**src/rtl/lazy_seq_commit_buffer.sv**
```systemverilog
// Commit buffer behind the lazy summary pipeline: owns the job head pointer, filters stale summaries,
// and queues committed sequences for the encoder. Define LAZY_COMMIT_STATS_EN to add statistics counters.
module lazy_seq_commit_buffer #(
    parameter int FIFO_DEPTH      = 8,
    parameter int AFULL_MARGIN    = 4,
    parameter int JOB_LEN_LOG2    = 8,
    parameter int SEQ_LL_BITS     = 16,
    parameter int SEQ_ML_BITS     = 16,
    parameter int SEQ_OFFSET_BITS = 16
) (
    input  logic                       clk,
    input  logic                       rst_n,
    input  logic                       i_summary_done,
    input  logic [JOB_LEN_LOG2-1:0]    i_seq_head_ptr,
    input  logic [SEQ_LL_BITS-1:0]     i_summary_ll,
    input  logic [SEQ_ML_BITS-1:0]     i_summary_ml,
    input  logic [SEQ_OFFSET_BITS-1:0] i_summary_offset,
    input  logic                       i_summary_delim,
    input  logic                       i_summary_eoj,
    input  logic [SEQ_ML_BITS-1:0]     i_summary_overlap_len,
    input  logic                       i_move_to_next_job,
    input  logic [JOB_LEN_LOG2-1:0]    i_move_forward,
    output logic [JOB_LEN_LOG2-1:0]    o_head_ptr,
    output logic                       o_head_update,
    output logic                       o_job_advance,
    output logic                       o_stall,
    output logic                       o_seq_valid,
    input  logic                       i_seq_ready,
    output logic [SEQ_LL_BITS-1:0]     o_seq_ll,
    output logic [SEQ_ML_BITS-1:0]     o_seq_ml,
    output logic [SEQ_OFFSET_BITS-1:0] o_seq_offset,
    output logic                       o_seq_eoj,
    output logic                       o_seq_delim,
    output logic [SEQ_ML_BITS-1:0]     o_seq_overlap_len,
    output logic                       o_overflow
`ifdef LAZY_COMMIT_STATS_EN
    ,
    output logic [31:0]                o_stat_accepted,
    output logic [31:0]                o_stat_dropped,
    output logic [31:0]                o_stat_lit_bytes
`endif
);

    localparam int PTR_W   = $clog2(FIFO_DEPTH);
    localparam int CNT_W   = PTR_W + 1;
    localparam int ENTRY_W = SEQ_LL_BITS + 2 * SEQ_ML_BITS + SEQ_OFFSET_BITS + 2;

    typedef enum logic [1:0] {IDLE, RUN, DRAIN_JOB} state_t;

    state_t                  state_reg, state_next;
    logic [JOB_LEN_LOG2-1:0] head_ptr_reg;
    logic                    head_update_reg, job_advance_reg;
    logic                    push_pending_reg;
    logic [ENTRY_W-1:0]      push_data_reg;
    logic [ENTRY_W-1:0]      mem [FIFO_DEPTH];
    logic [ENTRY_W-1:0]      out_data_reg, out_next;
    logic [PTR_W-1:0]        wr_ptr_reg, rd_ptr_reg, rd_ptr_next;
    logic [CNT_W-1:0]        count_reg, count_next;
    logic                    valid_reg, overflow_reg, stall_reg, stall_next;
    logic                    accept, pop, full, push_en;

    assign accept      = i_summary_done && (i_seq_head_ptr == head_ptr_reg);
    assign pop         = valid_reg && i_seq_ready;
    assign full        = (count_reg == CNT_W'(FIFO_DEPTH));
    // A full FIFO still takes the push when the head is leaving in the same cycle.
    assign push_en     = push_pending_reg && (!full || pop);
    assign count_next  = count_reg + CNT_W'(push_en) - CNT_W'(pop);
    assign rd_ptr_next = rd_ptr_reg + PTR_W'(pop);
    // Bypass the array when the word being written is the one that becomes the new head.
    assign out_next    = (push_en && (wr_ptr_reg == rd_ptr_next)) ? push_data_reg : mem[rd_ptr_next];
    assign stall_next  = ((FIFO_DEPTH - int'(count_next)) <= AFULL_MARGIN) || (state_next == DRAIN_JOB);

    always_comb begin
        state_next = state_reg;
        case (state_reg)
            IDLE:      if (accept) state_next = i_summary_eoj ? DRAIN_JOB : RUN;
            RUN:       if (accept && i_summary_eoj) state_next = DRAIN_JOB;
            DRAIN_JOB: begin
                if (accept && i_summary_eoj)
                    state_next = DRAIN_JOB;
                else if (pop && o_seq_eoj)
                    state_next = o_seq_delim ? IDLE : RUN;
            end
            default:   state_next = IDLE;
        endcase
    end

    always_ff @(posedge clk or negedge rst_n) begin
        if (!rst_n) begin
            state_reg        <= IDLE;
            head_ptr_reg     <= '0;
            head_update_reg  <= 1'b0;
            job_advance_reg  <= 1'b0;
            push_pending_reg <= 1'b0;
            push_data_reg    <= '0;
            wr_ptr_reg       <= '0;
            rd_ptr_reg       <= '0;
            count_reg        <= '0;
            valid_reg        <= 1'b0;
            overflow_reg     <= 1'b0;
            stall_reg        <= 1'b0;
        end else begin
            state_reg        <= state_next;
            head_update_reg  <= accept;
            job_advance_reg  <= accept && i_move_to_next_job;
            push_pending_reg <= accept;
            if (accept) begin
                head_ptr_reg  <= i_move_to_next_job ? i_summary_overlap_len[JOB_LEN_LOG2-1:0]
                                                    : head_ptr_reg + i_move_forward;
                push_data_reg <= {i_summary_ll, i_summary_ml, i_summary_offset,
                                  i_summary_eoj, i_summary_delim, i_summary_overlap_len};
            end
            wr_ptr_reg <= wr_ptr_reg + PTR_W'(push_en);
            rd_ptr_reg <= rd_ptr_next;
            count_reg  <= count_next;
            valid_reg  <= (count_next != '0);
            stall_reg  <= stall_next;
            if (push_pending_reg && full && !pop)
                overflow_reg <= 1'b1;
        end
    end

    always_ff @(posedge clk) begin
        if (push_en)
            mem[wr_ptr_reg] <= push_data_reg;
        out_data_reg <= out_next;
    end

    assign o_head_ptr    = head_ptr_reg;
    assign o_head_update = head_update_reg;
    assign o_job_advance = job_advance_reg;
    assign o_stall       = stall_reg;
    assign o_seq_valid   = valid_reg;
    assign o_overflow    = overflow_reg;
    assign {o_seq_ll, o_seq_ml, o_seq_offset, o_seq_eoj, o_seq_delim, o_seq_overlap_len} = out_data_reg;

`ifdef LAZY_COMMIT_STATS_EN
    logic [31:0] stat_accepted_reg, stat_dropped_reg, stat_lit_bytes_reg;
    logic [32:0] lit_sum;

    assign lit_sum = {1'b0, stat_lit_bytes_reg} + 33'(i_summary_ll);

    always_ff @(posedge clk or negedge rst_n) begin
        if (!rst_n) begin
            stat_accepted_reg  <= '0;
            stat_dropped_reg   <= '0;
            stat_lit_bytes_reg <= '0;
        end else begin
            if (accept) begin
                if (stat_accepted_reg != '1)
                    stat_accepted_reg <= stat_accepted_reg + 32'd1;
                stat_lit_bytes_reg <= lit_sum[32] ? '1 : lit_sum[31:0];
            end else if (i_summary_done && stat_dropped_reg != '1) begin
                stat_dropped_reg <= stat_dropped_reg + 32'd1;
            end
        end
    end

    assign o_stat_accepted  = stat_accepted_reg;
    assign o_stat_dropped   = stat_dropped_reg;
    assign o_stat_lit_bytes = stat_lit_bytes_reg;
`endif

endmodule

```
**config.mk**
```make
export PLATFORM = ihp-sg13g2
export DESIGN_NAME = lazy_seq_commit_buffer
export DESIGN_NICKNAME = d
export VERILOG_FILES = /design/src/rtl/lazy_seq_commit_buffer.sv
export SDC_FILE = /design/constraint.sdc
export NUM_CORES = 1
export LEC_CHECK = 0
export BUFFER_PORTS_ARGS = -buffer_cell sg13g2_buf_2
export CAP_MARGIN = 30
export CORE_MARGIN = 17
export CORE_UTILIZATION = 45
export CTS_BUF_LIST = sg13g2_buf_8
export DETAILED_ROUTE_END_ITERATION = 7
export PLACE_DENSITY = 0.72
export REMOVE_ABC_BUFFERS = 1
export SYNTH_ARGS = -nofsm -noshare
export SYNTH_HDL_FRONTEND = slang
export SYNTH_SLANG_ARGS = --single-unit
```
**constraint.sdc**
```tcl
create_clock -name clk -period 1.7 [get_ports clk]
set_input_delay 0.085 -clock clk [delete_from_list [all_inputs] [get_ports clk]]
set_output_delay 0.085 -clock clk [all_outputs]
set_load 0.03 [all_outputs]
```
Yosys cells after proc, flatten, opt, wreduce, memory -nomap -nowiden
Memories as Yosys holds them, arrays and structs flattened. A register that Yosys moved wholly into a read port is not among the register bits.
Index checks and enable logic that the tools add are counted.
{ "totals": {"wordCells": 48, "memories": 1, "ramBits": 528, "latchBits": 0, "register_bits": 91, "rom_bits": 0, "output_inout_bits": 79} }
{ "mem_list": {"columns": ["memory", "depth", "word_bits", "rd", "rd_ports_with_merged_regs", "wr", "line", "source"], "rows": [
  ["mem", 8, 66, 1, 1, 1, "55", "logic [ENTRY_W-1:0] mem [FIFO_DEPTH];"]
]} }
{ "op_classes": {"reduce_logical": 14, "bitwise": 0, "muxes": 10, "n_eq_ne": 5, "shift": 0, "mul": 0, "addsub": 6, "order_cmp": 1, "div": 0} }
{ "op_table": {"columns": ["cell", "n"], "rows": [
  ["2-to-1 mux 2 bit", 5],
  ["adder 8 bit", 1],
  ["equality test 8 bit", 1],
  ["logical AND 1 bit", 8],
  ["2-to-1 mux 8 bit", 1],
  ["adder 3 x 1 -> 3 bit", 2],
  ["one-hot mux 2 bit (3 select lines)", 1],
  ["<= comparator 5 x 4 -> 1 bit, second input constant", 1],
  ["subtractor 4 x 4 -> 5 bit, first input constant", 1],
  ["adder 4 x 1 -> 4 bit", 1],
  ["equality test 2 bit, second input constant", 2],
  ["equality test 4 bit, second input constant", 1],
  ["nonzero test 4 bit", 1],
  ["subtractor 4 x 1 -> 4 bit", 1],
  ["2-to-1 mux 1 bit", 3],
  ["equality test 2 x 1 -> 1 bit, second input constant", 1],
  ["logical NOT 1 bit", 2],
  ["logical NOT 2 bit", 1],
  ["logical OR 1 bit", 2]
]} }

Logic depth before layout (Yosys ltp)
Gate-level depths: netlist (run 1).
{ "logic_depth": {"word_depth": 9, "mapped_depth": 11} }

Least setup slack after synthesis (run 1)
No wires, ideal clock.
{ "synth_path": {"path_kind": "flip-flop to flip-flop", "startpoint": "register valid_reg, in the netlist o_seq_valid", "endpoint": "memory mem[3][25] (netlist bit)", "t_required_ns": 1.578, "stages_incl_launch_ff": 11, "path_slack_ns": 0.281, "t_arrival_ns": 1.297, "path_buffers": 5, "cell_sequence": "dfrbpq_1 > nand2_2 > buf_8 > nand4_1 > buf_4 > nand4_1 > nor2_2 > buf_8 > buf_16 > buf_16 > mux2_1"} }
{ "synth_between": {"elab_chain_cells": 5} }
{ "synth_lines": {"columns": ["element", "line", "source"], "rows": [
  ["from (decl)", "59", "logic valid_reg, overflow_reg, stall_reg, stall_next;"],
  ["from (signal assigned)", "116", "valid_reg <= (count_next != '0);"],
  ["logical AND 1 bit", "63", "assign pop = valid_reg && i_seq_ready;"],
  ["logical OR 1 bit", "66", "assign push_en = push_pending_reg && (!full || pop);"],
  ["logical AND 1 bit", "66", null],
  ["2-to-1 mux 1 bit", "124", "if (push_en)"],
  ["2-to-1 mux 1 bit (implied by the code)", "125", "mem[wr_ptr_reg] <= push_data_reg;"],
  ["to (decl)", "55", null]
]} }
No other way between the ends.

==> flow_metrics.py, run 1 <==
metrics = {
    "detailed_routing": {
        "route.metal4.wl_um": 653,
        "drt_first_iter_violations": 700,
        "vias": 15900,
        "avgRoutedWirePerCell_um": 33.1,
        "drt_first_pass_iters": 4,
        "wl_metal2_um": 47800,
        "drc_errors": 0,
        "wl_metal3_um": 41400,
        "detail-route-antenna-nets": 0,
        "drt-total-wl_um": 89900,
        "dr.max_layer_used": "Metal5",
        "vias_per_cell": 5.86,
    },
    "place": {
        "numPortBuffers": 165,
        "gp_congestion": 0.520,
        "postPlaceCellArea_um2": 57400,
        "dp_cells": 2541,
        "dp_slack_ns": 0.0562,
        "detailed_place_hpwl_um": 67000,
    },
    "power_and_ir_drop": {
        "p_per_area_nw_per_um2": 572,
        "total_power_mw": 35.0,
        "p_leak_nw": 3720,
        "ir_drop_mv": 9.33,
    },
    "die": {
        "die-area_um2": 140000,
        "die_y_um": 374,
        "fp.dieW_um": 374,
        "coreArea_um2": 114000,
        "start_util": 0.455,
        "taps": 0,
        "rows": 89,
        "io_pins": 166,
    },
    "final_layout": {
        "syn_to_final_growth_pct": 17.8,
        "final_area_um2": 61100,
        "drive_above_1_share": 0.152,
        "diodes": 0,
        "utilization": 0.536,
        "fin_cells": 2717,
        "seq_area_um2": 30500,
        "fill_cells": 5760,
        "multi_input_area_um2": 18600,
        "final_nets": 2802,
        "largest_register_ffs": 528,
    },
    "worst_setup_path": {
        "critPathKind": "reg2out",
        "required_ns": 1.62,
        "critPathCaptureType": "output port",
        "crit_path_start_kind": "register",
        "critPathMaxFanout": 8,
        "cp.arrival_ns": 1.53,
    },
    "timing": {
        "tns_ns": 0,
        "worst_slew_pin_slew_ns": 0.322,
        "rsz0062_at_grt": "yes",
        "max_slew_margin": 0.871,
        "final.period_utilization": 0.948,
        "max_freq_ghz": 0.620,
        "setup_ws_ns": 0.0876,
        "drv_fanout": 1,
        "setup_violations": 0,
        "fin_hold_ws_ns": 0.0690,
        "slew_violations": 0,
        "finClkSkew_ns": 0.0124,
        "hold_violations": 0,
        "layout_min_cycle_time_ns": 1.61,
    },
    "clocking": {
        "cts_tree": "done",
        "cts.clk_slew.worst_paths_ns": 0.03,
        "cts_max_path_buffers": 3,
        "clock_latency_ns": 0.38,
        "ctsRootBufferMaster": "buf_8",
        "cts_inserted_buffers": 95,
        "cts_htree_levels": 4,
        "cts.sinks": 622,
    },
    "global_route": {
        "grt_usage": 0.0843,
        "overflow": 0,
        "grt_first_pass_wirelength_um": 137000,
        "antenna_found_initial": 0,
        "grt_max_degree": 17,
        "grt_pass1_vias": 18100,
    },
    "outcome": {
        "status": "finished with violations",
        "violations": "fanout limit",
    },
    "worst_hold_path": {
        "hp-class": "in2reg",
    },
    "flow_run": {
        "maxCapViolations": 0,
    },
    "yosys": {
        "postSynthAreaPerCell_um2": 29.2,
        "netlist_instances": 1777,
        "yosysSeqAreaShare": 0.587,
        "ys_warn_count": 1,
        "syn-cell-area_um2": 51900,
        "synth_ff_type": "dfrbpq_1",
        "yosysUniqueCellTypes": 34,
        "ys_ff_latch": 622,
    },
}
final timing paths:
check | startpoint | endpoint | slack (ns) | cells past startpoint
worst min register to register | rd_ptr_reg[2]$_DFF_PN0_ | rd_ptr_reg[2]$_DFF_PN0_ | 0.28 | 1
max in group asynchronous | rst_n | push_data_reg[39]$_DFFE_PN0P_ | 0.86 | 4
min in group asynchronous | rst_n | push_data_reg[44]$_DFFE_PN0P_ | 0.37 | 3
worst max-delay path | register | o_seq_overlap_len[10] | 0.09 | 6
worst max register to register | count_reg[1]$_DFF_PN0_ | mem[2][50]$_DFFE_PP_ | 0.12 | 9
worst min-delay path | i_move_forward[7] | o_head_ptr[7]$_DFFE_PN0P_ | 0.07 | 4
power by group:
part	switching, mW	total, mW	internal [mW]
combinational	2.28	6.76	4.48
sequential	0.207	20.4	20.2
clock	3.57	7.78	4.20
metal layers:
| layer | vias up | track usage |
|---|---|---|
| Metal2 | 7359 | 0.199 |
| Metal1 | 8449 | - |
| Metal5 | - | 0 |
| Metal4 | 2 | 0.000181 |
| Metal3 | 111 | 0.143 |
placed cells by master (no fill, tap or decap), types with 7 or more instances in the layout:
cell / netlist / layout
mux2_1: 662 / 661
dfrbpq_1: 622 / 619
tiehi: 1 / 531
buf_2: 35 / 220
buf_8: 37 / 149
buf_1: 102 / 138
mux4_1: 132 / 132
dlygate4sd3_1: 0 / 71
buf_4: 14 / 32
nor2_1: 18 / 18
o21ai_1: 16 / 16
inv_1: 13 / 15
xnor2_1: 13 / 13
nand2_1: 13 / 13
a22oi_1: 12 / 12
xor2_1: 12 / 12
nand3_1: 8 / 8
nor3_1: 8 / 8
nand2b_1: 7 / 7
layout make-up:
type,instances,share of cell area
flip-flops and latches,622,0.499
multi-input cells,939,0.304
repair buffers,513,0.0957
tie cells,531,0.0631
clock buffers,97,0.0374
inverters,13,0.00116
clock inverters,2,0.000178
critical path, stage by stage (launching register included):
cell and delay [ns]:
dfrbpq_2 0.23, buf_8 0.12, buf_8 0.11, buf_4 0.17
mux4_1 0.26, mux2_1 0.13, buf_2 0.12
cells by family (layout without fill, tap and decap cells):
family	count (synthesis)	after routing	synth area share
compound gates	41	41	0.00846
xor+xnor	25	25	0.00700
buf+inv	215	625	0.0547
flops	622	622	0.587
mux	794	794	0.329
other cells	1	531	0.000140
simple gates	79	79	0.0137
timing repair:
action,CTS,global route
gates cloned,0,0
endpoints found under the hold margin,84,0
setup buffers,0,6
hold buffers,71,0
gates resized for setup,18,15
pin swaps,0,1
endpoints found under the setup margin,58,149
Yosys cell counts (all sizes together) (2+ instances only):
master,count,share of area
nand2b,7,0.0012
inv,13,0.0014
nand3,8,0.0014
o21ai,16,0.0028
xor2,12,0.0034
a22oi,12,0.0025
dfrbpq,622,0.59
or2,3,0.00052
nor2,22,0.0034
nand4,3,0.00063
mux2,662,0.23
and2,4,0.00070
a21oi,3,0.00052
mux4,132,0.097
and4,2,0.00056
xnor2,13,0.0036
and3,2,0.00049
buf,202,0.053
a221oi,5,0.0014
nor3,9,0.0017
nand2,15,0.0022
a21o,5,0.0012
No activity file was read; power rests on OpenSTA's default activity.
==> inputs of run 2 (changes only) <==
- clock period: 1.7 -> 1.61 ns (I/O delays scaled with it)
==> run 2 against run 1 <==
Effect of this change:
- the flow still finishes with violations (fanout limit)
- critical path type is now reg2reg
- core utilization increased by 0.52 points
- clock power increased by 5.5%
- first-iteration DRC count decreased by 7.3%
- sequential power increased by 6%
==> flow_metrics.py, run 2 (synthesized netlist as in run 1, its figures left out) <==
metrics = {
    "outcome": {
        "status": "finished with violations",
        "violations": "fanout limit",
    },
    "global_route": {
        "grt_max_degree": 17,
        "overflow": 0,
        "grt_first_pass_wirelength_um": 137000,
        "grt_pass1_vias": 18200,
        "grt_usage": 0.0839,
        "antenna_found_initial": 0,
    },
    "final_layout": {
        "fill_cells": 5683,
        "final_nets": 2814,
        "fin_cells": 2729,
        "largest_register_ffs": 528,
        "final_common_cell": "mux2_1",
        "final_area_um2": 61700,
        "syn_to_final_growth_pct": 18.9,
        "layout_common_cells": "653 x mux2_1, 616 x dfrbpq_1, 531 x tiehi",
        "drive_above_1_share": 0.162,
        "diodes": 0,
    },
    "worst_setup_path": {
        "critPathKind": "reg2reg",
        "reg2reg_to": "mem[7][52]$_DFFE_PP_",
        "crit_path_start_kind": "register",
        "required_ns": 1.87,
        "reg2reg_slack_ns": 0.08,
        "ff2ff_path_depth": 7,
        "critPathCaptureType": "register",
        "critPathMaxFanout": 8,
        "timing.rr.start": "count_reg[1]$_DFF_PN0_",
        "cp.arrival_ns": 1.79,
    },
    "worst_hold_path": {
        "worstHoldStart": "i_move_forward[7]",
        "hp-class": "in2reg",
        "min_path_cells": 4,
        "worstHoldEndpoint": "o_head_ptr[7]$_DFFE_PN0P_",
    },
    "clocking": {
        "clock_latency_ns": 0.39,
        "cts_inserted_buffers": 95,
        "cts.clk_slew.worst_paths_ns": 0.03,
        "cts.sinks": 622,
        "cts_tree": "done",
        "cts_max_path_buffers": 3,
        "ctsRootBufferMaster": "buf_8",
        "cts_htree_levels": 4,
    },
    "timing": {
        "max_freq_ghz": 0.653,
        "fin_hold_ws_ns": 0.0737,
        "finClkSkew_ns": 0.0202,
        "tns_ns": 0,
        "drv_fanout": 1,
        "setup_ws_ns": 0.0778,
        "hold_violations": 0,
        "layout_min_cycle_time_ns": 1.53,
        "worst_slew_pin_slew_ns": 0.352,
        "slew_violations": 0,
        "setup_violations": 0,
        "rsz0062_at_grt": "yes",
        "max_slew_margin": 0.860,
        "final.period_utilization": 0.952,
    },
    "place": {
        "dp_cells": 2549,
        "detailed_place_hpwl_um": 67000,
        "gp_congestion": 0.524,
        "numPortBuffers": 165,
        "dp_slack_ns": 0.0384,
        "postPlaceCellArea_um2": 57300,
    },
    "power_and_ir_drop": {
        "p_per_area_nw_per_um2": 606,
        "ir_drop_mv": 8.91,
        "p_leak_nw": 3710,
    },
    "die": {
        "start_util": 0.455,
        "io_pins": 166,
        "fp.dieW_um": 374,
        "taps": 0,
        "rows": 89,
        "die-area_um2": 140000,
        "die_y_um": 374,
        "coreArea_um2": 114000,
    },
    "detailed_routing": {
        "drt-total-wl_um": 89700,
        "drt_first_pass_iters": 4,
        "drt_first_iter_violations": 649,
        "vias": 16000,
        "wl_metal2_um": 48300,
        "vias_per_cell": 5.85,
        "wl_metal3_um": 40900,
        "avgRoutedWirePerCell_um": 32.9,
        "detail-route-antenna-nets": 0,
        "drc_errors": 0,
        "route.metal4.wl_um": 502,
    },
    "flow_run": {
        "maxCapViolations": 0,
    },
}
run 2: cell count changes in the layout (fill, tap and decap cells not counted), moves of 2 or more:
cell      before  now
buf_2        220  197
nand2b_2       0    2
dfrbpq_2       3    6
mux2_2         1    9
mux2_1       661  653
buf_4         32   65
dfrbpq_1     619  616
nand2b_1       7    5
buf_8        149  143
buf_16         0   10
run 2: area by class of cell:
type	instances	area, um^2	area share
repair buffers	525	6410	0.104
clock buffers	97	2290	0.0371
clock inverters	2	10.9	0.000176
inverters	13	70.8	0.00115
flip-flops and latches	622	30500	0.494
multi-input cells	939	18600	0.301
tie cells	531	3850	0.0625
run 2: repair_timing:
action,CTS,global route
gates resized for setup,40,101
endpoints found under the setup margin,62,461
gates cloned,0,0
setup buffers,4,7
pin swaps,0,6
endpoints found under the hold margin,81,0
hold buffers,70,0
run 2: worst max-delay path, stage by stage (launching register included):
cell	delay, ns
dfrbpq_1	0.20
inv_1	0.09
nand4_1	0.14
nand4_1	0.26
nor2_2	0.18
buf_4	0.18
buf_2	0.17
mux2_1	0.19
run 2: worst max path at each step:
| stage | cells past startpoint | to | startpoint | slack (ns) |
|---|---|---|---|---|
| final | 7 | mem[7][52]$_DFFE_PP_ | count_reg[1]$_DFF_PN0_ | 0.08 |
| after global routing | 6 | o_seq_ml[9] | register | -0.01 |
| after CTS | 6 | o_seq_overlap_len[13] | register | -0.01 |
| after detailed placement | 9 | o_head_ptr[1]$_DFFE_PN0P_ | o_head_ptr[5]$_DFFE_PN0P_ | 0.04 |
| after global placement | 7 | mem[3][39]$_DFFE_PP_ | count_reg[1]$_DFF_PN0_ | 0.08 |
| after floorplan | 6 | o_stall$_DFF_PN0_ | register | -3.62 |
run 2: stage by stage:
| step | total power [mW] | util |
|---|---|---|
| floorplan | 26.6 | - |
| global placement | 28.6 | 0.503 |
| detailed placement | 28.6 | 0.503 |
| CTS | 37.0 | 0.535 |
| global route | 38.4 | 0.541 |
| finish | 37.4 | 0.541 |
run 2: power breakdown:
part           internal (mW)  total [mW]  switching [mW]
logic                   5.06        7.59            2.53
clock network           4.44        8.21            3.77
registers               21.4        21.6           0.183
total                   30.9        37.4            6.49
run 2: routing by layer:
layer / part of all wire / global-route usage
Metal5: 0 / 0
Metal4: 0.0056 / 0
Metal3: 0.46 / 0.142
Metal2: 0.54 / 0.199
==> inputs of run 3 (changes only) <==
- CORE_ASPECT_RATIO: not set -> 0.8
==> run 3 against run 2 <==
Effect of this change:
- the flow still finishes with violations (fanout limit)
- largest cell class unchanged
- first-iteration DRC count fell by 0.92%
- combinational power fell by 3.4%
- largest power group unchanged
- critical path type is now reg2out
- cell area barely moved
- routed wire length fell by 0.59%
==> flow_metrics.py, run 3 (synthesized netlist as in run 1, its figures left out) <==
metrics = {
    "worst_setup_path": {
        "critPathKind": "reg2out",
        "critPathMaxFanout": 8,
        "crit_path_start_kind": "register",
        "required_ns": 1.53,
        "worst_path_largest_cell_delay_ns": 0.24,
        "cp_common_cell": "buf_8",
        "path_buf_inv": 4,
        "cpLargestDelayFamily": "buffers and inverters",
        "cp_cell_sequence": "buf_8 -> buf_8 -> buf_8 -> mux4_1 -> mux2_2 -> buf_4",
        "cp.arrival_ns": 1.45,
        "critPathCaptureType": "output port",
        "slowest_stage": "mux4_1",
    },
    "final_layout": {
        "diodes": 0,
        "utilization": 0.545,
        "final_nets": 2816,
        "syn_to_final_growth_pct": 18.9,
        "drive_above_1_share": 0.158,
        "layout_common_cells": "656 x mux2_1, 621 x dfrbpq_1, 531 x tiehi",
        "final_common_cell": "mux2_1",
        "fill_cells": 5584,
        "final_area_um2": 61700,
        "largest_register_ffs": 528,
    },
    "detailed_routing": {
        "drc_errors": 0,
        "detail-route-antenna-nets": 0,
        "vias_per_cell": 5.84,
        "drt_first_iter_violations": 643,
        "avgRoutedWirePerCell_um": 32.7,
        "vias": 15900,
        "drt_first_pass_iters": 4,
        "drt-total-wl_um": 89200,
    },
    "clocking": {
        "clock_latency_ns": 0.40,
        "cts_htree_levels": 4,
        "cts_inserted_buffers": 95,
        "ctsRootBufferMaster": "buf_8",
        "cts_tree": "done",
        "cts.sinks": 622,
        "cts_max_path_buffers": 3,
        "cts.clk_slew.worst_paths_ns": 0.03,
    },
    "timing": {
        "final.period_utilization": 0.948,
        "drv_fanout": 1,
        "rsz0062_at_grt": "yes",
        "setup_violations": 0,
        "max_freq_ghz": 0.655,
        "finClkSkew_ns": 0.0250,
        "layout_min_cycle_time_ns": 1.53,
        "hold_violations": 0,
        "tns_ns": 0,
        "worst_slew_pin_slew_ns": 0.294,
        "slew_violations": 0,
        "max_slew_margin": 0.883,
    },
    "global_route": {
        "antenna_found_initial": 0,
        "grt_first_pass_wirelength_um": 136000,
        "grt_usage": 0.0830,
        "overflow": 0,
        "grt_max_degree": 17,
        "grt_pass1_vias": 18300,
    },
    "die": {
        "fp.dieW_um": 414,
        "die-area_um2": 140000,
        "io_pins": 166,
        "taps": 0,
        "die_y_um": 338,
        "start_util": 0.458,
        "coreArea_um2": 113000,
        "rows": 79,
    },
    "power_and_ir_drop": {
        "swShare": 0.173,
        "switching_power_mw": 6.42,
        "intPower_mw": 30.6,
        "total_power_mw": 37.1,
        "ir_drop_mv": 10.6,
        "clkPwrFrac": 0.221,
        "seqPwrFrac": 0.581,
        "p_per_area_nw_per_um2": 601,
        "p_leak_nw": 3670,
        "p_comb_frac": 0.198,
    },
    "outcome": {
        "status": "finished with violations",
        "violations": "fanout limit",
    },
    "place": {
        "detailed_place_hpwl_um": 67200,
        "postPlaceCellArea_um2": 57600,
        "gp_congestion": 0.517,
        "numPortBuffers": 165,
    },
    "flow_run": {
        "maxCapViolations": 0,
    },
    "worst_hold_path": {
        "hp-class": "in2reg",
    },
}
[run 3: worst reg2reg max path: cells and delay by family (launching register included)]
family | cells | stage delay (ns)
multiplexers | 1 | 0.19
AND/OR/NAND/NOR | 4 | 0.45
flip-flops | 1 | 0.21
buffers and inverters | 4 | 0.58
[run 3: path summary, 6_finish.rpt]
path | startpoint | to | slack, ns | cells past startpoint
worst min register to register | rd_ptr_reg[2]$_DFF_PN0_ | register | 0.28 | 1
worst min-delay path | i_move_forward[5] | o_head_ptr[5]$_DFFE_PN0P_ | 0.09 | 5
worst max-delay path | register | o_seq_overlap_len[8] | 0.08 | 6
min in group asynchronous | rst_n | o_head_ptr[7]$_DFFE_PN0P_ | 0.13 | 1
max in group asynchronous | rst_n | push_data_reg[39]$_DFFE_PN0P_ | 1.05 | 3
worst max register to register | count_reg[1]$_DFF_PN0_ | mem[2][13]$_DFFE_PP_ | 0.09 | 9
[run 3: per-stage QoR]
step	hold WS (ns)	worst slack, ns	instances
after floorplan	0.164	-3.62	2105
after global placement	0.263	0.0478	2555
after detailed placement	0.268	-0.0287	2555
after CTS	0.0307	-0.0475	2726
after global routing	0.0607	-0.0408	2730
final	0.0936	0.0833	2730
[run 3: power groups by stage]
stage	registers, mW	clock network [mW]	logic, mW
2_1_floorplan	22.4	0	4.24
3_3_place_gp	21.7	0	6.75
3_5_place_dp	21.7	0	6.79
4_1_cts	21.5	8.33	7.14
5_1_grt	21.5	8.88	7.66
6_report	21.5	8.20	7.33
[run 3: final cells by class]
| class | count | area, um^2 | share of cell area |
|---|---|---|---|
| sequential | 622 | 30500 | 0.494 |
| multi-input combinational | 939 | 18600 | 0.301 |
| timing repair buffer | 527 | 6410 | 0.104 |
| tie | 531 | 3850 | 0.0625 |
| clock buffer | 97 | 2290 | 0.0371 |
| inverter | 13 | 70.8 | 0.00115 |
| clock inverter | 1 | 7.26 | 0.000118 |
[run 3: what timing repair did]
action                     in CTS  in global routing
setup buffers                   1                  4
resized for setup              48                 48
setup endpoints to repair     124                254
pin swaps                       1                  1
hold endpoints to repair       82                  0
hold buffers                   72                  0
[run 3: layer usage]
layer,wire [um],vias to the layer above,GRT usage
Metal5,2,-,0
Metal4,480,2,0.000454
Metal3,40400,102,0.139
Metal2,48300,7333,0.199
Metal1,-,8500,-
